===== src/rtl/rf_pkg.sv =====
// Shared constants, FSM state type and width helper for the banked operand register file.
package rf_pkg;

  localparam int unsigned RF_NUM_BANKS = 3;
  localparam int unsigned RF_DEPTH     = 5;
  localparam int unsigned RF_WIDTH     = 4;

  typedef enum logic {ST_IDLE, ST_STREAM} rf_state_e;

  // Ceiling log2, never below 1 so single-entry indices still get a bit.
  function automatic int unsigned clog2(input int unsigned value);
    int unsigned width;
    width = 0;
    while ((64'd1 << width) < 64'(value)) width++;
    return (width == 0) ? 32'd1 : width;
  endfunction

endpackage


===== src/rtl/rf_bank_ctl.sv =====
// Per-bank fill tracking: fill count doubles as write pointer; full when count hits DEPTH.
module rf_bank_ctl
  import rf_pkg::*;
#(
  parameter int unsigned DEPTH  = RF_DEPTH,
  parameter int unsigned ADDR_W = clog2(DEPTH)
) (
  input  logic              clk,
  input  logic              rst_n,
  input  logic              i_wr,
  input  logic              i_rel,
  output logic [ADDR_W-1:0] o_wptr,
  output logic              o_full
);

  localparam int unsigned CNT_W = clog2(DEPTH + 1);

  logic [CNT_W-1:0] r_cnt;

  always_ff @(posedge clk or negedge rst_n) begin
    if (!rst_n) begin
      r_cnt <= '0;
    end else if (i_rel) begin
      r_cnt <= '0;
    end else if (i_wr && !o_full) begin
      r_cnt <= r_cnt + CNT_W'(1);
    end
  end

  assign o_full = (r_cnt == CNT_W'(DEPTH));
  assign o_wptr = r_cnt[ADDR_W-1:0];

endmodule


===== src/rtl/rf_banked_fill.sv =====
// Multi-bank operand register file: auto-filling write side, random reads, and a
// stream mode that drains a full bank in address order and then releases it.
module rf_banked_fill
  import rf_pkg::*;
#(
  parameter int unsigned NUM_BANKS = RF_NUM_BANKS,
  parameter int unsigned DEPTH     = RF_DEPTH,
  parameter int unsigned WIDTH     = RF_WIDTH,
  parameter int unsigned BANK_W    = clog2(NUM_BANKS),
  parameter int unsigned ADDR_W    = clog2(DEPTH)
) (
  input  logic                 clk,
  input  logic                 rst_n,
  input  logic                 w_en,
  input  logic [BANK_W-1:0]    w_bank,
  input  logic [WIDTH-1:0]     w_data,
  output logic                 w_err,
  input  logic                 rel_en,
  input  logic [BANK_W-1:0]    rel_bank,
  input  logic                 r_en,
  input  logic [BANK_W-1:0]    r_bank,
  input  logic [ADDR_W-1:0]    r_addr,
  input  logic                 s_start,
  input  logic [BANK_W-1:0]    s_bank,
  output logic                 s_busy,
  output logic [WIDTH-1:0]     r_data,
  output logic                 r_valid,
  output logic                 r_last,
  output logic [NUM_BANKS-1:0] bank_full,
  output logic                 all_full
);

  localparam int unsigned CNT_W = clog2(DEPTH + 1);

  rf_state_e         r_state, w_state_nxt;
  logic [BANK_W-1:0] r_sbank;
  logic [CNT_W-1:0]  r_sptr;
  logic [WIDTH-1:0]  r_mem [NUM_BANKS][DEPTH];

  logic [NUM_BANKS-1:0] w_wsel, w_relsel, w_ssel, w_sbsel, w_wr_stb, w_rel_stb;
  logic [ADDR_W-1:0]    w_wptr [NUM_BANKS];
  logic                 w_streaming, w_s_acc, w_s_done, w_wr_ok;
  logic [WIDTH-1:0]     w_rd_word, w_s0_word, w_sn_word;

  assign w_streaming = (r_state == ST_STREAM);
  assign s_busy      = w_streaming;
  // r_sptr reaching DEPTH means every word has been presented; this cycle releases the bank.
  assign w_s_done    = w_streaming && (r_sptr == CNT_W'(DEPTH));
  assign w_s_acc     = !w_streaming && s_start && |(w_ssel & bank_full);
  assign w_wr_ok     = w_en && |(w_wsel & ~bank_full) && !(rel_en && (rel_bank == w_bank));
  assign all_full    = &bank_full;

  for (genvar b = 0; b < NUM_BANKS; b++) begin : g_bank
    assign w_wsel[b]    = (w_bank == BANK_W'(b));
    assign w_relsel[b]  = (rel_bank == BANK_W'(b));
    assign w_ssel[b]    = (s_bank == BANK_W'(b));
    assign w_sbsel[b]   = (r_sbank == BANK_W'(b));
    assign w_wr_stb[b]  = w_wr_ok && w_wsel[b];
    assign w_rel_stb[b] = (rel_en && w_relsel[b] && !(w_streaming && w_sbsel[b])
                           && !(w_s_acc && w_ssel[b])) || (w_s_done && w_sbsel[b]);

    rf_bank_ctl #(
      .DEPTH (DEPTH),
      .ADDR_W(ADDR_W)
    ) u_bank_ctl (
      .clk   (clk),
      .rst_n (rst_n),
      .i_wr  (w_wr_stb[b]),
      .i_rel (w_rel_stb[b]),
      .o_wptr(w_wptr[b]),
      .o_full(bank_full[b])
    );
  end

  // Out-of-range bank/address never matches, so the muxes fall back to zero.
  always_comb begin
    w_rd_word = '0;
    w_s0_word = '0;
    w_sn_word = '0;
    for (int b = 0; b < NUM_BANKS; b++) begin
      for (int a = 0; a < DEPTH; a++) begin
        if (r_bank == BANK_W'(b) && r_addr == ADDR_W'(a)) w_rd_word = r_mem[b][a];
        if (s_bank == BANK_W'(b) && a == 0) w_s0_word = r_mem[b][a];
        if (r_sbank == BANK_W'(b) && r_sptr == CNT_W'(a)) w_sn_word = r_mem[b][a];
      end
    end
  end

  always_ff @(posedge clk or negedge rst_n) begin
    if (!rst_n) r_state <= ST_IDLE;
    else        r_state <= w_state_nxt;
  end

  always_comb begin
    w_state_nxt = r_state;
    unique case (r_state)
      ST_IDLE:   if (w_s_acc)  w_state_nxt = ST_STREAM;
      ST_STREAM: if (w_s_done) w_state_nxt = ST_IDLE;
      default:   w_state_nxt = ST_IDLE;
    endcase
  end

  // Word 0 leaves on the accept edge, so the pointer starts at 1.
  always_ff @(posedge clk or negedge rst_n) begin
    if (!rst_n) begin
      r_sbank <= '0;
      r_sptr  <= '0;
    end else if (w_s_acc) begin
      r_sbank <= s_bank;
      r_sptr  <= CNT_W'(1);
    end else if (w_streaming && !w_s_done) begin
      r_sptr <= r_sptr + CNT_W'(1);
    end
  end

  always_ff @(posedge clk or negedge rst_n) begin
    if (!rst_n) begin
      for (int b = 0; b < NUM_BANKS; b++) begin
        for (int a = 0; a < DEPTH; a++) r_mem[b][a] <= '0;
      end
    end else begin
      for (int b = 0; b < NUM_BANKS; b++) begin
        for (int a = 0; a < DEPTH; a++) begin
          if (w_wr_stb[b] && w_wptr[b] == ADDR_W'(a)) r_mem[b][a] <= w_data;
        end
      end
    end
  end

  always_ff @(posedge clk or negedge rst_n) begin
    if (!rst_n) begin
      r_data  <= '0;
      r_valid <= 1'b0;
      r_last  <= 1'b0;
      w_err   <= 1'b0;
    end else begin
      w_err   <= w_en && !w_wr_ok;
      r_data  <= '0;
      r_valid <= 1'b0;
      r_last  <= 1'b0;
      if (w_s_acc) begin
        r_data  <= w_s0_word;
        r_valid <= 1'b1;
      end else if (w_streaming) begin
        if (!w_s_done) begin
          r_data  <= w_sn_word;
          r_valid <= 1'b1;
          r_last  <= (r_sptr == CNT_W'(DEPTH - 1));
        end
      end else if (r_en) begin
        r_data  <= w_rd_word;
        r_valid <= 1'b1;
      end
    end
  end

endmodule


===== config.mk =====
export PLATFORM = ihp-sg13g2
export DESIGN_NAME = rf_banked_fill
export DESIGN_NICKNAME = d
export VERILOG_FILES = /design/src/rtl/rf_pkg.sv /design/src/rtl/rf_bank_ctl.sv /design/src/rtl/rf_banked_fill.sv
export SDC_FILE = /design/constraint.sdc
export NUM_CORES = 1
export LEC_CHECK = 0
export BUFFER_PORTS_ARGS = -buffer_cell sg13g2_buf_2
export CAP_MARGIN = 20
export CORE_ASPECT_RATIO = 1.1
export CORE_MARGIN = 25
export CORE_UTILIZATION = 55
export DETAILED_ROUTE_END_ITERATION = 10
export PLACE_DENSITY = 0.78
export SLEW_MARGIN = 10
export SYNTH_ARGS = -nofsm -noshare
export SYNTH_HDL_FRONTEND = slang
export SYNTH_SLANG_ARGS = --single-unit

===== constraint.sdc =====
create_clock -name clk -period 1 [get_ports clk]
set_input_delay 0.1 -clock clk [delete_from_list [all_inputs] [get_ports clk]]
set_output_delay 0.1 -clock clk [all_outputs]
set_load 0.005 [all_outputs]

===== ihp-sg13g2_excerpts/config.mk =====
# Excerpt of ihp-sg13g2/config.mk
# A value set with ?= is a default, which the design's own settings replace.
export DONT_USE_CELLS += \
sg13g2_lgcp_1 \
sg13g2_sighold \
sg13g2_slgcp_1 \
sg13g2_dfrbp_2
export IO_PLACER_V ?= Metal2
export IO_PLACER_H ?= Metal3
export CORE_MARGIN ?= 17.5
export PLACE_DENSITY ?= 0.65
export MIN_ROUTING_LAYER    ?= Metal2
export MAX_ROUTING_LAYER    ?= Metal5

===== ihp-sg13g2_excerpts/tech.lef =====
# Excerpt of ihp-sg13g2/lef/sg13g2_tech.lef
LAYER Metal2
  TYPE ROUTING ;
  DIRECTION VERTICAL ;
  PITCH 0.48 ;
  WIDTH 0.20 ;
END Metal2
LAYER Metal3
  TYPE ROUTING ;
  DIRECTION HORIZONTAL ;
  PITCH 0.42 ;
  WIDTH 0.20 ;
END Metal3
LAYER Metal4
  TYPE ROUTING ;
  DIRECTION VERTICAL ;
  PITCH 0.48 ;
  WIDTH 0.20 ;
END Metal4
LAYER Metal5
  TYPE ROUTING ;
  DIRECTION HORIZONTAL ;
  PITCH 0.42 ;
  WIDTH 0.20 ;
END Metal5
# Excerpt of ihp-sg13g2/lef/sg13g2_stdcell.lef
SITE CoreSite
  CLASS CORE ;
  SIZE 0.48 BY 3.78 ;
END CoreSite

===== ihp-sg13g2_excerpts/setRC.tcl =====
# Excerpt of ihp-sg13g2/setRC.tcl
# Resistance in kohm and capacitance in pF, per um of wire. Final timing uses extracted values instead.
set_layer_rc -layer Metal2 -resistance 2.53519E-03 -capacitance 1.69121E-04
set_layer_rc -layer Metal3 -resistance 1.54329E-03 -capacitance 1.82832E-04
set_layer_rc -layer Metal4 -resistance 6.31424E-04 -capacitance 1.66454E-04
set_layer_rc -layer Metal5 -resistance 6.84051E-04 -capacitance 8.57431E-05
set_wire_rc -signal -resistance 2.07259E-03 -capacitance 1.73072E-04
set_wire_rc -clock -resistance 2.48603E-03 -capacitance 1.44812E-04

===== ihp-sg13g2_excerpts/cells.lib =====
/* An excerpt, not the whole library; the values are those that the flow read. It holds, for a
   selection of cell families, the type with the most instances after synthesis of the first run.
   Some cells of the worst setup path after layout of the first run are included. Delay tables are
   given for some arcs of that path, cut to the rows and columns near its slews and loads. Where
   several tables fit an arc's edges, the slowest sets its delay; tables that set no delay on this
   path are left out. The other tables are samples, cut to their first index points. Other cells,
   attributes and tables are omitted. */
/* ihp-sg13g2/lib/sg13g2_stdcell_typ_1p20V_25C.lib */
library (sg13g2_stdcell_typ_1p20V_25C) {
  delay_model : table_lookup;
  capacitive_load_unit (1,pf);
  leakage_power_unit : "1pW";
  time_unit : "1ns";
  voltage_unit : "1V";
  input_threshold_pct_fall : 50;
  input_threshold_pct_rise : 50;
  nom_temperature : 25;
  nom_voltage : 1.2;
  output_threshold_pct_fall : 50;
  output_threshold_pct_rise : 50;
  slew_lower_threshold_pct_fall : 20;
  slew_lower_threshold_pct_rise : 20;
  slew_upper_threshold_pct_fall : 80;
  slew_upper_threshold_pct_rise : 80;
  operating_conditions (sg13g2_stdcell_typ_1p20V_25C) {
    process : 1;
    temperature : 25;
    voltage : 1.2;
  }
  lu_table_template (TIMING_DELAY_7x7ds1) {
    variable_1 : input_net_transition;
    variable_2 : total_output_net_capacitance;
  }
  power_lut_template (passive_POWER_7x1ds1) {
    variable_1 : input_transition_time;
  }
  cell (sg13g2_a221oi_1) {
    area : 14.5152;
    pin (Y) {
      direction : "output";
      function : "!((A1*A2)+(B1*B2)+C1)";
      timing () {
        related_pin : "A1";
        timing_sense : negative_unate;
        timing_type : combinational;
        when : "(A2 * B1 * !B2 * !C1)";
        cell_rise (TIMING_DELAY_7x7ds1) {
          index_1 ("0.0186, 0.0966");
          index_2 ("0.001, 0.0234, 0.039");
          values ( \
            "0.10679, 0.30735, 0.444921", \
            "0.135137, 0.3378, 0.475713" \
          );
        }
      }
      timing () {
        related_pin : "C1";
        timing_sense : negative_unate;
        timing_type : combinational;
        when : "(A1 * !A2 * !B1 * !B2)";
        cell_fall (TIMING_DELAY_7x7ds1) {
          index_1 ("0.0966, 0.174, 0.3294");
          index_2 ("0.001, 0.0234");
          values ( \
            "0.0502378, 0.123184", \
            "0.0638506, 0.158274", \
            "0.0816278, 0.211206" \
          );
        }
      }
    }
    pin (A1) {
      direction : "input";
      capacitance : 0.00296655;
    }
    pin (A2) {
      direction : "input";
      capacitance : 0.00300247;
    }
    pin (B1) {
      direction : "input";
      capacitance : 0.00292453;
    }
    pin (B2) {
      direction : "input";
      capacitance : 0.00302059;
    }
    pin (C1) {
      direction : "input";
      capacitance : 0.0028559;
    }
  }
  cell (sg13g2_buf_2) {
    area : 9.072;
    pin (X) {
      direction : "output";
      function : "A";
      timing () {
        related_pin : "A";
        timing_sense : positive_unate;
        timing_type : combinational;
        cell_fall (TIMING_DELAY_7x7ds1) {
          index_1 ("0.0186, 0.0966");
          index_2 ("0.001, 0.0468");
          values ( \
            "0.0610477, 0.122568", \
            "0.0973287, 0.160149" \
          );
        }
      }
    }
    pin (A) {
      direction : "input";
      capacitance : 0.00261926;
    }
  }
  cell (sg13g2_dfrbpq_1) {
    area : 48.9888;
    cell_leakage_power : 510.516;
    pin (Q) {
      direction : "output";
      function : "IQ";
    }
    pin (CLK) {
      direction : "input";
      capacitance : 0.00276968;
      internal_power () {
        rise_power (passive_POWER_7x1ds1) {
          index_1 ("0.0186, 0.0966, 0.174");
          values ( \
            "0.0110468, 0.0106605, 0.0106869" \
          );
        }
      }
    }
    pin (D) {
      direction : "input";
      capacitance : 0.00141962;
    }
    pin (RESET_B) {
      direction : "input";
      capacitance : 0.00508666;
    }
    ff (IQ,IQN) {
      clear : "RESET_B'";
      clocked_on : "CLK";
      next_state : "D";
    }
  }
  cell (sg13g2_dfrbpq_2) {
    area : 50.8032;
    pin (Q) {
      direction : "output";
      function : "IQ";
      timing () {
        related_pin : "CLK";
        timing_sense : non_unate;
        timing_type : rising_edge;
        cell_fall (TIMING_DELAY_7x7ds1) {
          index_1 ("0.0186, 0.0966, 0.174");
          index_2 ("0.001, 0.0468");
          values ( \
            "0.166796, 0.229169", \
            "0.204373, 0.266674", \
            "0.229688, 0.291984" \
          );
        }
      }
    }
    pin (CLK) {
      direction : "input";
      capacitance : 0.00277906;
    }
    pin (D) {
      direction : "input";
      capacitance : 0.00142328;
    }
    pin (RESET_B) {
      direction : "input";
      capacitance : 0.00513072;
    }
    ff (IQ,IQN) {
      clear : "RESET_B'";
      clocked_on : "CLK";
      next_state : "D";
    }
  }
  cell (sg13g2_inv_1) {
    area : 5.4432;
    cell_leakage_power : 63.0032;
    pin (Y) {
      direction : "output";
      function : "!(A)";
    }
    pin (A) {
      direction : "input";
      capacitance : 0.00286745;
    }
  }
  cell (sg13g2_mux2_1) {
    area : 18.144;
    cell_leakage_power : 246.339;
    pin (X) {
      direction : "output";
      function : "(!S*A0)+(S*A1)";
    }
    pin (A0) {
      direction : "input";
      capacitance : 0.00278055;
    }
    pin (A1) {
      direction : "input";
      capacitance : 0.00288461;
    }
    pin (S) {
      direction : "input";
      capacitance : 0.00505031;
    }
  }
  cell (sg13g2_nand2_1) {
    area : 7.2576;
    cell_leakage_power : 81.2456;
    pin (Y) {
      direction : "output";
      function : "!(A*B)";
    }
    pin (A) {
      direction : "input";
      capacitance : 0.00288593;
    }
    pin (B) {
      direction : "input";
      capacitance : 0.00297812;
    }
  }
  cell (sg13g2_nand3b_1) {
    area : 12.7008;
    pin (Y) {
      direction : "output";
      function : "!(!A_N*B*C)";
      timing () {
        related_pin : "A_N";
        timing_sense : positive_unate;
        timing_type : combinational;
        cell_fall (TIMING_DELAY_7x7ds1) {
          index_1 ("0.0186, 0.0966");
          index_2 ("0.001, 0.0234");
          values ( \
            "0.0761481, 0.214057", \
            "0.107709, 0.245637" \
          );
        }
      }
    }
    pin (A_N) {
      direction : "input";
      capacitance : 0.00222256;
    }
    pin (B) {
      direction : "input";
      capacitance : 0.00297309;
    }
    pin (C) {
      direction : "input";
      capacitance : 0.00298984;
    }
  }
  cell (sg13g2_nor2b_2) {
    area : 12.7008;
    pin (Y) {
      direction : "output";
      function : "!(A+!B_N)";
      timing () {
        related_pin : "A";
        timing_sense : negative_unate;
        timing_type : combinational;
        cell_fall (TIMING_DELAY_7x7ds1) {
          index_1 ("0.0186, 0.0966, 0.174");
          index_2 ("0.001, 0.0468");
          values ( \
            "0.0200522, 0.0762119", \
            "0.0392955, 0.122412", \
            "0.0494213, 0.157155" \
          );
        }
      }
    }
    pin (A) {
      direction : "input";
      capacitance : 0.00567165;
    }
    pin (B_N) {
      direction : "input";
      capacitance : 0.00268047;
    }
  }
  cell (sg13g2_nor3_2) {
    area : 16.3296;
    pin (Y) {
      direction : "output";
      function : "!(A+B+C)";
      timing () {
        related_pin : "A";
        timing_sense : negative_unate;
        timing_type : combinational;
        cell_rise (TIMING_DELAY_7x7ds1) {
          index_1 ("0.0186, 0.0966");
          index_2 ("0.001, 0.0468, 0.078");
          values ( \
            "0.0698204, 0.274513, 0.411829", \
            "0.0948904, 0.301871, 0.439684" \
          );
        }
      }
    }
    pin (A) {
      direction : "input";
      capacitance : 0.00575969;
    }
    pin (B) {
      direction : "input";
      capacitance : 0.0057518;
    }
    pin (C) {
      direction : "input";
      capacitance : 0.00557185;
    }
  }
}

== Word level (Yosys, flattened, before mapping) ==
Cells that the tools add are included.
Storage, ports and cells
  output and inout port bits: 12
  word-level logic and storage cells: 232
  input bits: 21
  memories: 0
  bits in latches: 0
  RAM bits: 0
  bits in registers: 82
  bits in read-only memories: 0
Operators by class
  add/sub/neg operators: 4
  magnitude comparators: 0
  $mul: 0
  div/mod/pow operators: 0
  reduce and logical (&&, ||, !) cells: 110
  multiplexer cells: 54
  shift operators: 0
  bitwise operators: 4
  eq/ne operators: 35
Operators with widths (count)
  two-way mux 4 bit: 37
  logical AND 1 bit: 77
  equality test 3 x 2 -> 1 bit, second input constant: 10
  equality test 3 bit, second input constant: 9
  two-way mux 3 bit: 8
  equality test 3 x 1 -> 1 bit, second input constant: 5
  logical NOT 3 bit: 5
  logical NOT 1 bit: 13
  adder 3 x 1 -> 3 bit, second input constant: 4
  equality test 2 x 1 -> 1 bit, second input constant: 5
  equality test 2 bit, second input constant: 5
  logical NOT 2 bit: 5
  two-way mux 1 bit: 8
  nonzero test 2 bit: 4
  bitwise AND 3 bit: 2
  OR reduction 3 bit: 2
  logical OR 1 bit: 3
  inverter 3 bit: 1
  AND reduction 3 bit: 1
  equality test 2 bit: 1
  case mux 1 bit (2 select lines): 1
  inverter 1 bit: 1

== Longest topological paths before layout ==
Gate-level depths: netlist of the first run.
  word-level depth: 20
  gate-level depth with buffers: 8
  gate-level depth less buffers: 5

== Cells and area by module ==
From an unflattened synthesis of the first run, not the netlist that was laid out.
Unflattened totals
  cells, all modules: 534
  area total of the unflattened synthesis: 9110.9 um^2
By module, submodules not included
  rf_banked_fill: cells each 489, area an instance 8332.5 um^2, instances 1, seq. area each 3576.2 um^2
  rf_bank_ctl: cells each 15, area an instance 259.5 um^2, instances 3, seq. area each 147.0 um^2

== Worst setup path after synthesis of the first run ==
Ideal clock, no wire load.
  kind: reg2reg
  from: register g_bank[1].u_bank_ctl.r_cnt[2]
  to: register r_sbank[1]
  setup slack: -47 ps
  buffers on the path: 2
  clock period less this slack: 1047 ps
  arrival: 925 ps
  stages on the path, launching flop included: 8
  required time: 878 ps
  setup time: 122 ps
  cell sequence: dfrbpq_1 -> buf_16 -> nor2b_1 -> a21oi_1 -> or3_1 -> buf_4 -> nor2_2 -> mux2_1
Between the ends
  longest elaborated chain between the ends: 4
RTL lines
  start: declaration: line rf_bank_ctl.sv:18  | logic [CNT_W-1:0] r_cnt;
  start signal: assignment: line rf_bank_ctl.sv:26  | r_cnt <= r_cnt + CNT_W'(1);
  equality test 3 bit: line rf_bank_ctl.sv:30  | assign o_full = (r_cnt == CNT_W'(DEPTH));
  bitwise AND 3 bit: line rf_banked_fill.sv:49  | assign w_s_acc = !w_streaming && s_start && |(w_ssel & bank_full);
  OR reduction 3 bit: line rf_banked_fill.sv:49
  logical AND 1 bit: line rf_banked_fill.sv:49
  end signal: assignment: line rf_banked_fill.sv:109  | r_sbank <= s_bank;
  end: declaration: line rf_banked_fill.sv:36  | logic [BANK_W-1:0] r_sbank;
No other way between the ends.
A chain may end at the register's enable or synchronous reset.

== Worst setup path in the final report of the first run ==
  from: register g_bank[1].u_bank_ctl.r_cnt[1]
  to: register r_data[0]
Between the ends
  longest elaborated chain between the ends: 5
RTL lines
  equality test 3 bit: line rf_bank_ctl.sv:30
  bitwise AND 3 bit: line rf_banked_fill.sv:49
  OR reduction 3 bit: line rf_banked_fill.sv:49
  logical AND 1 bit: line rf_banked_fill.sv:49
  two-way mux 4 bit: line rf_banked_fill.sv:141  | if (w_s_acc) begin
  end signal: assignment: line rf_banked_fill.sv:142  | r_data <= w_s0_word;
  end signal: assignment: line rf_banked_fill.sv:146  | r_data <= w_sn_word;
  end signal: assignment: line rf_banked_fill.sv:151  | r_data <= w_rd_word;
  end: declaration: line rf_banked_fill.sv:26  | output logic [WIDTH-1:0] r_data,
No other way between the ends.

== The excerpt's cells in the synthesized netlist of the first run ==
Cells by type
  mux2_1: count 93, total area 1687.4 um^2
  dfrbpq_1: count 82, total area 4017.1 um^2
  inv_1: count 29, total area 157.9 um^2
  nand2_1: count 25, total area 181.4 um^2
  buf_2: count 17, total area 154.2 um^2
  a221oi_1: count 15, total area 217.7 um^2
  nand3b_1: count 12, total area 152.4 um^2
  nor2b_2: count 7, total area 88.9 um^2
  nor3_2: count 4, total area 65.3 um^2
  other types (29): count 257, total area 2907.8 um^2
  all cells: count 541, total area 9630.2 um^2

== Slew, load and delay along the final worst setup path of the first run ==
Loads are pin plus wire capacitance. Wire resistance can move a delay away from a plain table lookup.
Launch
  kind: reg2reg
  launch clock arrival: 0.3432 ns
Arc by arc
  dfrbpq_2: arc CLK->Q, transitions rise->fall, wire delay to the input 0.0000 ns, input transition 0.0360 ns, load 0.0072 pF, cell delay 0.1836 ns
  nand3b_1: arc A_N->Y, transitions fall->fall, wire delay to the input 0.0000 ns, input transition 0.0254 ns, load 0.0079 pF, cell delay 0.1213 ns
  buf_2: arc A->X, transitions fall->fall, wire delay to the input 0.0000 ns, input transition 0.0899 ns, load 0.0112 pF, cell delay 0.1082 ns
  nor3_2: arc A->Y, transitions fall->rise, wire delay to the input 0.0000 ns, input transition 0.0315 ns, load 0.0212 pF, cell delay 0.1641 ns
  buf_1: arc A->X, transitions rise->rise, wire delay to the input 0.0002 ns, input transition 0.1654 ns, load 0.0079 pF, cell delay 0.1219 ns
  nor2b_2: arc A->Y, transitions rise->fall, wire delay to the input 0.0001 ns, input transition 0.0452 ns, load 0.0180 pF, cell delay 0.0507 ns
  a221oi_1: arc A1->Y, transitions fall->rise, wire delay to the input 0.0002 ns, input transition 0.0439 ns, load 0.0149 pF, cell delay 0.2411 ns
  a221oi_1: arc C1->Y, transitions rise->fall, wire delay to the input 0.0003 ns, input transition 0.2448 ns, load 0.0030 pF, cell delay 0.0818 ns
At the end point
  arrival: 1.4168 ns
  required time: 1.2082 ns
  setup slack: -0.2086 ns

==> impl_metrics.toml, run 1 <==
[critical_path]
cp.depth = 7
r2r_start = "g_bank[1].u_bank_ctl.o_wptr[1]"
cp_top_family = "simple AND/OR/NAND/NOR gates"
slowest_delay_ns = 0.24
cp-end-kind = "flip-flop"
worst-path-buf-inv = 2
startpoint_type = "flip-flop"
setup.worst_path.start = "g_bank[1].u_bank_ctl.o_wptr[1]"
r2r_end = "r_data[0]"
crit_chain = "nand3b_1 -> buf_2 -> nor3_2 -> buf_1 -> nor2b_2 -> a221oi_1 -> a221oi_1"
rr_worst_depth = 7
crit_type = "flip-flop to flip-flop"
cp-endpoint = "r_data[0]"
arrival_ns = 1.42
crit_top_cell = "a221oi_1"
cp.required_ns = 1.21
slowest_stage = "a221oi_1"
r2r_slack_ns = -0.21
path_max_fanout = 5

[pwr]
ir_drop_uv = 19110
pwr-share-seq = 0.513
total_power_w = 0.01432
internal-power_w = 0.01019
clkPwrFrac = 0.152
p_sw_frac = 0.2882
leakagePower_nw = 425.6
pwr-share-comb = 0.335
powerDensity_nw_per_um2 = 1228
p_sw_w = 0.004127

[sta]
rsz0062_at_grt = "yes"
maxSlewHeadroom = 0.8867
drv_fanout = 1
maxSlewViolCount = 0
timing.hold.ws_ns = 0.01072
setup_ws_ns = -0.2086
worst_slew_pin_slew_ns = 0.2840
final_hold_viol_count = 0
skew_ns = 0.004511
setup_violations = 22
timing.fmax_mhz = 827.4
post-route-period-util = 1.209
period_minus_slack_ns = 1.209

[routing]
routed_wl_um = 23680
drc = 0
ant_nets = 0
vias = 5236
initialDrtViolationCount = 529
vias_per_cell = 6.991
first_pass_iters = 5
wl_per_cell_um = 31.61

[global_routing]
grt-ovfl-total = 0
grt_max_degree = 17
antenna_found_initial = 0
grt_pass1_wl_um = 36110
grt_use_total = 0.09639
grt_pass1_vias = 5098

[synthesis]
ys_seq_area_frac = 0.4171
synthTopCellsByCount = "mux2_1 (93), dfrbpq_1 (82), inv_1 (29)"
synthCells = 541
synth_area_per_cell_um2 = 17.80
synth_fp_nets = 562
synth_top_area_share = 0.4171
synthTopCellsByArea = "dfrbpq_1 (42%), mux2_1 (18%), buf_4 (2.7%), nand4_1 (2.6%), a221oi_1 (2.3%)"
synth-seq-cells = 82
synth_top_flop_cell = "dfrbpq_1"
ys_warn_count = 1
syn_area_um2 = 9631
synth_most_common_cell = "mux2_1"
synth_cell_types = 38
synth_top_cell_by_area = "dfrbpq_1"

[final_layout]
final_cell_area_um2 = 11660
antennaDiodeCount = 0
layout.nets = 757
syn_to_final_growth_pct = 21.04
drive_above_1_share = 0.2537
fill_cells = 769
utilization = 0.6838

[die]
die_y_um = 188.8
tap_cells = 0
initial_utilization = 0.5649
rows = 36
dieArea_um2 = 33260
die_w_um = 176.2
fp.coreArea_um2 = 17050
io_pins = 33

[placed_design]
place_congestion = 0.6211
portBuffers = 32
dp.final_hpwl_um = 18050
dpl_cell_area_um2 = 10640

[clock_tree]
numCtsBuffers = 17
root_buffer = "buf_4"
path_clk_slew_ns = 0.04
clockBufferDepth = 2
clkSinkCount = 82
insertion_delay_ns = 0.34
cts_tree = "built"
htreeDepth = 4

[min_path]
hold_path.class = "primary input to flip-flop"
hold_depth = 3

[outcome]
outcome = "finished with violations"
violations = "max-fanout violations, negative setup slack"

[run]
max-cap-violations = 0
[cell usage in the layout, fill, tap and decap left out, types with 2 or more instances in the layout]
cell type,n
o21ai_1,24
nor4_1,12
nand3b_1,12
nor2_1,17
inv_1,37
a21oi_2,9
a22oi_1,18
dfrbpq_1,72
buf_2,79
buf_1,131
a21oi_1,15
mux2_1,93
nor4_2,7
xnor2_1,5
nor2b_1,9
nand2_1,24
nor2_2,7
inv_2,6
buf_8,31
and2_1,10
a221oi_1,15
nand3_1,21
and4_1,4
mux2_2,2
or4_1,2
nor2b_2,13
nor3_2,6
or3_1,2
nor3_1,5
nand4_1,23
a21o_2,3
dfrbpq_2,10
buf_4,14
mux4_1,2
or2_1,2
[timing repair]
action / 4_1_cts / 5_1_grt
endpoints found under the hold margin: 1 / 0
hold buffers: 1 / 0
endpoints found under the setup margin: 31 / 48
setup buffers: 28 / 7
pin swaps: 24 / 12
gates resized for setup: 43 / 22
[metrics by stage]
stage          instances  worst slack [ns]  TNS [ns]
2_1_floorplan        541          -0.01646  -0.08515
3_3_place_gp         687           -0.1984    -3.383
3_5_place_dp         687           -0.2384    -5.891
4_1_cts              744           -0.1441    -1.996
5_1_grt              749           -0.2513    -4.078
6_report             749           -0.2086    -2.455
[how the worst min path moves through the flow]
stage                    from   endpoint  slack (ns)
finish              w_data[3]  r_mem[19]        0.01
global route            rst_n  r_mem[25]       0.003
CTS                 w_data[3]  r_mem[19]       0.002
floorplan                w_en      w_err        0.18
detailed placement  r_data[2]  r_data[2]        0.33
global placement    r_mem[39]  r_mem[39]        0.32
[registers in the layout (all words and copies together) (netlist names)]
name / flops
g_bank.u_bank_ctl.o_wptr: 9
r_data: 4
r_last: 1
r_mem: 60
r_sbank: 2
r_sptr: 3
r_valid: 1
s_busy: 1
w_err: 1
[cell type report]
class                           count  area [um^2]  area share
Clock buffer                       18        399.2     0.03424
Multi-Input combinational cell    367         4741      0.4067
Timing Repair Buffer              238         2219      0.1904
Clock inverter                     14        76.20    0.006537
Sequential cell                    82         4035      0.3461
Inverter                           30        186.9     0.01603
[worst reg2reg max path: cells and delay by family (launching register included)]
kind | cells | stage delay, ns
AO/OA/AOI/OAI | 2 | 0.32
buffers and inverters | 2 | 0.23
AND/OR/NAND/NOR | 3 | 0.33
flip-flops | 1 | 0.18
[metal layers]
layer   track usage  wire length (um)
Metal2       0.2413             11080
Metal3       0.1415              9766
Metal4      0.01502              2768
Metal5            0                62
[cells by family after synthesis]
logic type,synth area share
flip-flops,0.4171
multiplexers,0.1873
AND/OR/NAND/NOR,0.1897
XOR/XNOR,0.007536
buffers and inverters,0.1044
AO/OA/AOI/OAI,0.09395
[power by group through the flow]
stage                     Clock, W  Sequential (W)  Combinational, W
after global routing       0.00233         0.00745           0.00514
after global placement           0         0.00729           0.00410
after detailed placement         0         0.00732           0.00424
after CTS                  0.00220         0.00731           0.00453
final                      0.00218         0.00735           0.00480
after floorplan                  0         0.00687           0.00329
Power figures use the tool's default switching activity.
==> run 2, diff against run 1 <==
Settings changed: CELL_PAD_IN_SITES_DETAIL_PLACEMENT set to 1, CELL_PAD_IN_SITES_GLOBAL_PLACEMENT set to 2, CORE_UTILIZATION 55 to 39, GPL_ROUTABILITY_DRIVEN set to 0, PLACE_DENSITY 0.78 to 0.79, TNS_END_PERCENT set to 30.
==> run 2 against run 1 <==
Compared with the run above:
- the flow still finishes with violations (max-fanout violations, negative setup slack)
- combinational power grew 11%
- wire length increased by 15%
- via count fell by 0.55%
- count of clock-buffer cells in the layout decreased by 1
- fmax rose by 4.5%
- sequential share of layout area is 1.9 points lower
- worst hold slack improved by 0.042 ns
- final cell count increased by 1.9%
- register-to-register slack improved by 0.05 ns
- sequential cell count unchanged
- critical path type unchanged
==> impl_metrics.toml, run 2 (synthesis results as in run 1) <==
[sta]
final_hold_viol_count = 0
period_minus_slack_ns = 1.156
post-route-period-util = 1.156
worst_slew_pin_slew_ns = 0.2691
setup_ws_ns = -0.1561
setup_violations = 24
maxSlewHeadroom = 0.8927
rsz0062_at_grt = "yes"
maxSlewViolCount = 0
finalSetupTns_ns = -1.886
timing.fmax_mhz = 865.0
drv_fanout = 1
timing.hold.ws_ns = 0.05234
skew_ns = 0.003264

[routing]
initialDrtViolationCount = 426
ant_nets = 0
first_pass_iters = 5
routed_wl_um = 27230
wl_per_cell_um = 35.69
drc = 0
vias_per_cell = 6.824
vias = 5207

[die]
io_pins = 33
initial_utilization = 0.3969
tap_cells = 0
dieArea_um2 = 42930
rows = 43
die_y_um = 214.8
fp.coreArea_um2 = 24260
die_w_um = 199.8

[final_layout]
antennaDiodeCount = 0
layout_commonest_cell = "buf_1"
largest_register_ffs = 60
fin_cells = 763
drive_above_1_share = 0.2634
top_register = "r_mem"
layout.nets = 772
layout_common_cells = "buf_1 (140), mux2_1 (93), buf_2 (76)"
syn_to_final_growth_pct = 28.11

[global_routing]
use_metal2 = 0.2164
antenna_found_initial = 0
grt_pass1_vias = 5279
grt_busiest_layer = "Metal2"
grt_use_total = 0.08483
grt-ovfl-total = 0
grt_max_degree = 17
grt_use_metal3 = 0.1269
gr-usage-metal4 = 0.006675
grt_pass1_wl_um = 39880

[critical_path]
r2r_end = "r_sptr[2]"
rr_worst_depth = 7
r2r_start = "g_bank[2].u_bank_ctl.o_wptr[1]"
crit_type = "flip-flop to flip-flop"
cp.required_ns = 1.16
arrival_ns = 1.32
startpoint_type = "flip-flop"
r2r_slack_ns = -0.16
cp-end-kind = "flip-flop"
path_max_fanout = 3

[pwr]
powerDensity_nw_per_um2 = 1316
ir_drop_uv = 27240
leakagePower_nw = 756.6

[outcome]
outcome = "finished with violations"
violations = "max-fanout violations, negative setup slack"

[placed_design]
dp.cells = 709
portBuffers = 32
dp.final_hpwl_um = 21290

[clock_tree]
numCtsBuffers = 17
clockBufferDepth = 2
insertion_delay_ns = 0.30
root_buffer = "buf_8"
htreeDepth = 4
clkSinkCount = 82
path_clk_slew_ns = 0.03
cts_tree = "built"

[min_path]
hold_depth = 3
hold-path-endpoint = "r_mem[19]"
hold_path.class = "primary input to flip-flop"
hold_start = "w_data[3]"

[run]
max-cap-violations = 0
run 2: cell types whose count changed in the layout (fill, tap and decap cells not counted), sizes merged:
| cell | previous run | this run |
|---|---|---|
| dlygate4sd3 | 1 | 2 |
| buf | 255 | 268 |
run 2: report_power, final:
group / switching (W) / internal, W
combinational: 0.00258 / 0.00276
clock: 0.00114 / 0.00244
sequential: 0.000901 / 0.00642
total: 0.00462 / 0.0116
run 2: cell type report:
cell class | count | area [um^2]
multi-input cells | 367 | 4803
fillers | 1644 | 11930
flip-flops and latches | 82 | 4035
clock buffers | 17 | 749.3
inverters | 30 | 174.2
repair buffers | 253 | 2500
clock inverters | 14 | 76.20
run 2: layer usage:
metal | up-vias | routed length, um
Metal2 | 2534 | 13960
Metal3 | 219 | 11640
Metal5 | - | 7
Metal4 | 2 | 1624
Metal1 | 2452 | -
run 2: metrics by stage:
| step | total power (W) | worst slack, ns | area [um^2] | util |
|---|---|---|---|---|
| after floorplan | 0.01016 | -0.01646 | 9658 | - |
| after global placement | 0.01188 | -0.2491 | 11000 | 0.4535 |
| after detailed placement | 0.01206 | -0.2506 | 11000 | 0.4535 |
| after CTS | 0.01590 | -0.1247 | 12050 | 0.4967 |
| after global routing | 0.01685 | -0.1984 | 12340 | 0.5085 |
| final | 0.01624 | -0.1561 | 12340 | 0.5085 |
run 2: worst max path at each step:
stage          cells past startpoint         end  slack (ns)                            from
6_report                           7   r_sptr[2]       -0.16  g_bank[2].u_bank_ctl.o_wptr[1]
5_1_grt                            7   r_sptr[2]       -0.20  g_bank[2].u_bank_ctl.o_wptr[1]
4_1_cts                            6   r_data[3]       -0.12  g_bank[0].u_bank_ctl.o_wptr[2]
3_5_place_dp                       6   r_data[0]       -0.25                       r_addr[1]
3_3_place_gp                       6   r_data[0]       -0.25                       r_addr[1]
2_1_floorplan                      7  r_sbank[1]       -0.02  g_bank[2].u_bank_ctl.o_wptr[2]
run 2: worst max-delay path, stage by stage (launching register included):
cell and delay, ns:
dfrbpq_2 0.19, buf_1 0.07, nor2b_2 0.04, a221oi_1 0.22, or3_1 0.21, buf_2 0.12, nand3_1 0.11, o21ai_1 0.07
run 2: repair_timing:
action                                  in CTS  in global routing
gates cloned                                 0                  0
resized for setup                           31                 36
setup buffers                                8                 15
endpoints found under the hold margin        1                  1
pin swaps                                   14                 20
endpoints found under the setup margin      27                 57
hold buffers                                 1                  1
==> run 3, diff against run 2 <==
Settings changed: CORE_MARGIN 25 to 22, CORE_UTILIZATION 39 to 35, PLACE_DENSITY 0.79 to 0.72.
==> run 3 against run 2 <==
Compared with the run above:
- the run still ends with max-fanout violations, negative setup slack unresolved
- combinational power increased by 6.2%
- setup slack lost 0.015 ns
- sequential power is essentially flat
- final cell count increased by 2.4%
- clock skew rose by 0.014 ns
- critical endpoint is now r_data[2]
- count of clock-buffer cells in the layout increased by 1
- non-clock buffer count increased by 17
- global-route usage hardly changed
- largest cell class unchanged
- sequential cell count did not move
==> impl_metrics.toml, run 3 (synthesis results as in run 1) <==
[sta]
setup_ws_ns = -0.1714
maxSlewHeadroom = 0.8852
timing.hold.ws_ns = 0.02405
rsz0062_at_grt = "yes"
drv_fanout = 1
finalSetupTns_ns = -1.723
period_minus_slack_ns = 1.171
skew_ns = 0.01766
worst_slew_pin_slew_ns = 0.2879
final_hold_viol_count = 0
setup_violations = 21
maxSlewViolCount = 0
post-route-period-util = 1.171
timing.fmax_mhz = 853.7

[clock_tree]
clockBufferDepth = 2
clkSinkCount = 82
path_clk_slew_ns = 0.03
numCtsBuffers = 17
htreeDepth = 4
root_buffer = "buf_8"
insertion_delay_ns = 0.31
cts_tree = "built"

[final_layout]
fill_cells = 1848
top_register = "r_mem"
fin_cells = 781
antennaDiodeCount = 0
layout.nets = 789
layout_common_cells = "buf_1 (153), mux2_1 (93), buf_2 (73)"
largest_register_ffs = 60
syn_to_final_growth_pct = 30.67
drive_above_1_share = 0.2702
layout_commonest_cell = "buf_1"

[global_routing]
antenna_found_initial = 0
grt-ovfl-total = 0
grt_pass1_wl_um = 41080
grt_max_degree = 17
grt_use_total = 0.08496
grt_pass1_vias = 5454

[pwr]
p_sw_frac = 0.2868
internal-power_w = 0.01185
p_sw_w = 0.004764
total_power_w = 0.01661
powerDensity_nw_per_um2 = 1320
ir_drop_uv = 27730
clkPwrFrac = 0.217
leakagePower_nw = 903.8
pwr-share-comb = 0.341
pwr-share-seq = 0.442

[routing]
wl_metal2_um = 14330
routed_wl_um = 28290
drc = 0
route.metal4.wl_um = 2487
ant_nets = 0
initialDrtViolationCount = 371
vias_per_cell = 6.686
wl_per_cell_um = 36.22
wl_metal3_um = 11450
first_pass_iters = 4
vias = 5222

[die]
fp.coreArea_um2 = 26860
initial_utilization = 0.3585
rows = 45
io_pins = 33
die_y_um = 218.0
tap_cells = 0
die_w_um = 202.2
dieArea_um2 = 44070

[critical_path]
crit_type = "flip-flop to flip-flop"
cp-end-kind = "flip-flop"
slowest_stage = "dfrbpq_2"
cp.required_ns = 1.16
r2r_start = "r_sbank[1]"
cp_top_family = "simple AND/OR/NAND/NOR gates"
setup.worst_path.start = "r_sbank[1]"
slowest_delay_ns = 0.19
path_max_fanout = 3
worst-path-buf-inv = 2
arrival_ns = 1.33
crit_chain = "nor2b_2 -> buf_8 -> buf_2 -> a22oi_1 -> nor4_2 -> nor3_2 -> a221oi_1"
startpoint_type = "flip-flop"

[outcome]
outcome = "finished with violations"
violations = "max-fanout violations, negative setup slack"

[placed_design]
dp.cells = 716
portBuffers = 32
post-place-ws_ns = -0.3326
dp.final_hpwl_um = 22230

[run]
max-cap-violations = 0

[min_path]
hold_start = "w_data[0]"
hold_path.class = "primary input to flip-flop"
==> run 3: final cells by class <==
| class | count | area, um^2 | area share |
|---|---|---|---|
| Timing Repair Buffer | 270 | 2703 | 0.2148 |
| Clock buffer | 18 | 756.6 | 0.06012 |
| Multi-Input combinational cell | 367 | 4823 | 0.3832 |
| Inverter | 30 | 188.7 | 0.01499 |
| Sequential cell | 82 | 4037 | 0.3208 |
| Clock inverter | 14 | 76.20 | 0.006055 |
==> run 3: worst paths after layout <==
| kind | cells after the start | slack [ns] | end |
|---|---|---|---|
| worst max-delay path | 7 | -0.17 | r_data[2] |
| worst min-delay path | 2 | 0.02 | r_mem[48] |
| worst max register to register | 7 | -0.17 | r_data[2] |
| worst min register to register | 1 | 0.33 | r_mem[41] |
| max in group asynchronous | 3 | 0.53 | r_mem[44] |
| min in group asynchronous | 2 | 0.10 | r_mem[2] |
==> run 3: layer usage <==
metal / global-route usage / vias to the layer above / share of wire
Metal2: 0.2152 / 2511 / 0.51
Metal1: - / 2493 / -
Metal5: 0 / - / 0.00099
Metal4: 0.01455 / 2 / 0.088
Metal3: 0.1228 / 216 / 0.40
==> run 3: power groups by stage <==
stage / combinational [W] / clock [W] / sequential, W
floorplan: 0.00329 / 0 / 0.00687
global placement: 0.00482 / 0 / 0.00729
detailed placement: 0.00493 / 0 / 0.00733
CTS: 0.00529 / 0.00366 / 0.00733
global route: 0.00607 / 0.00380 / 0.00746
finish: 0.00567 / 0.00360 / 0.00734
==> run 3: timing repair <==
| item | 4_1_cts | 5_1_grt |
|---|---|---|
| hold buffers | 2 | 0 |
| setup endpoints to repair | 40 | 53 |
| pin swaps | 21 | 20 |
| gates resized for setup | 42 | 42 |
| endpoints found under the hold margin | 2 | 0 |
| setup buffers | 21 | 11 |
==> run 3: through the flow <==
stage	cell area (um^2)	util
CTS	12230	0.4553
global placement	11030	0.4105
floorplan	9658	-
detailed placement	11030	0.4105
finish	12580	0.4685
global route	12580	0.4685
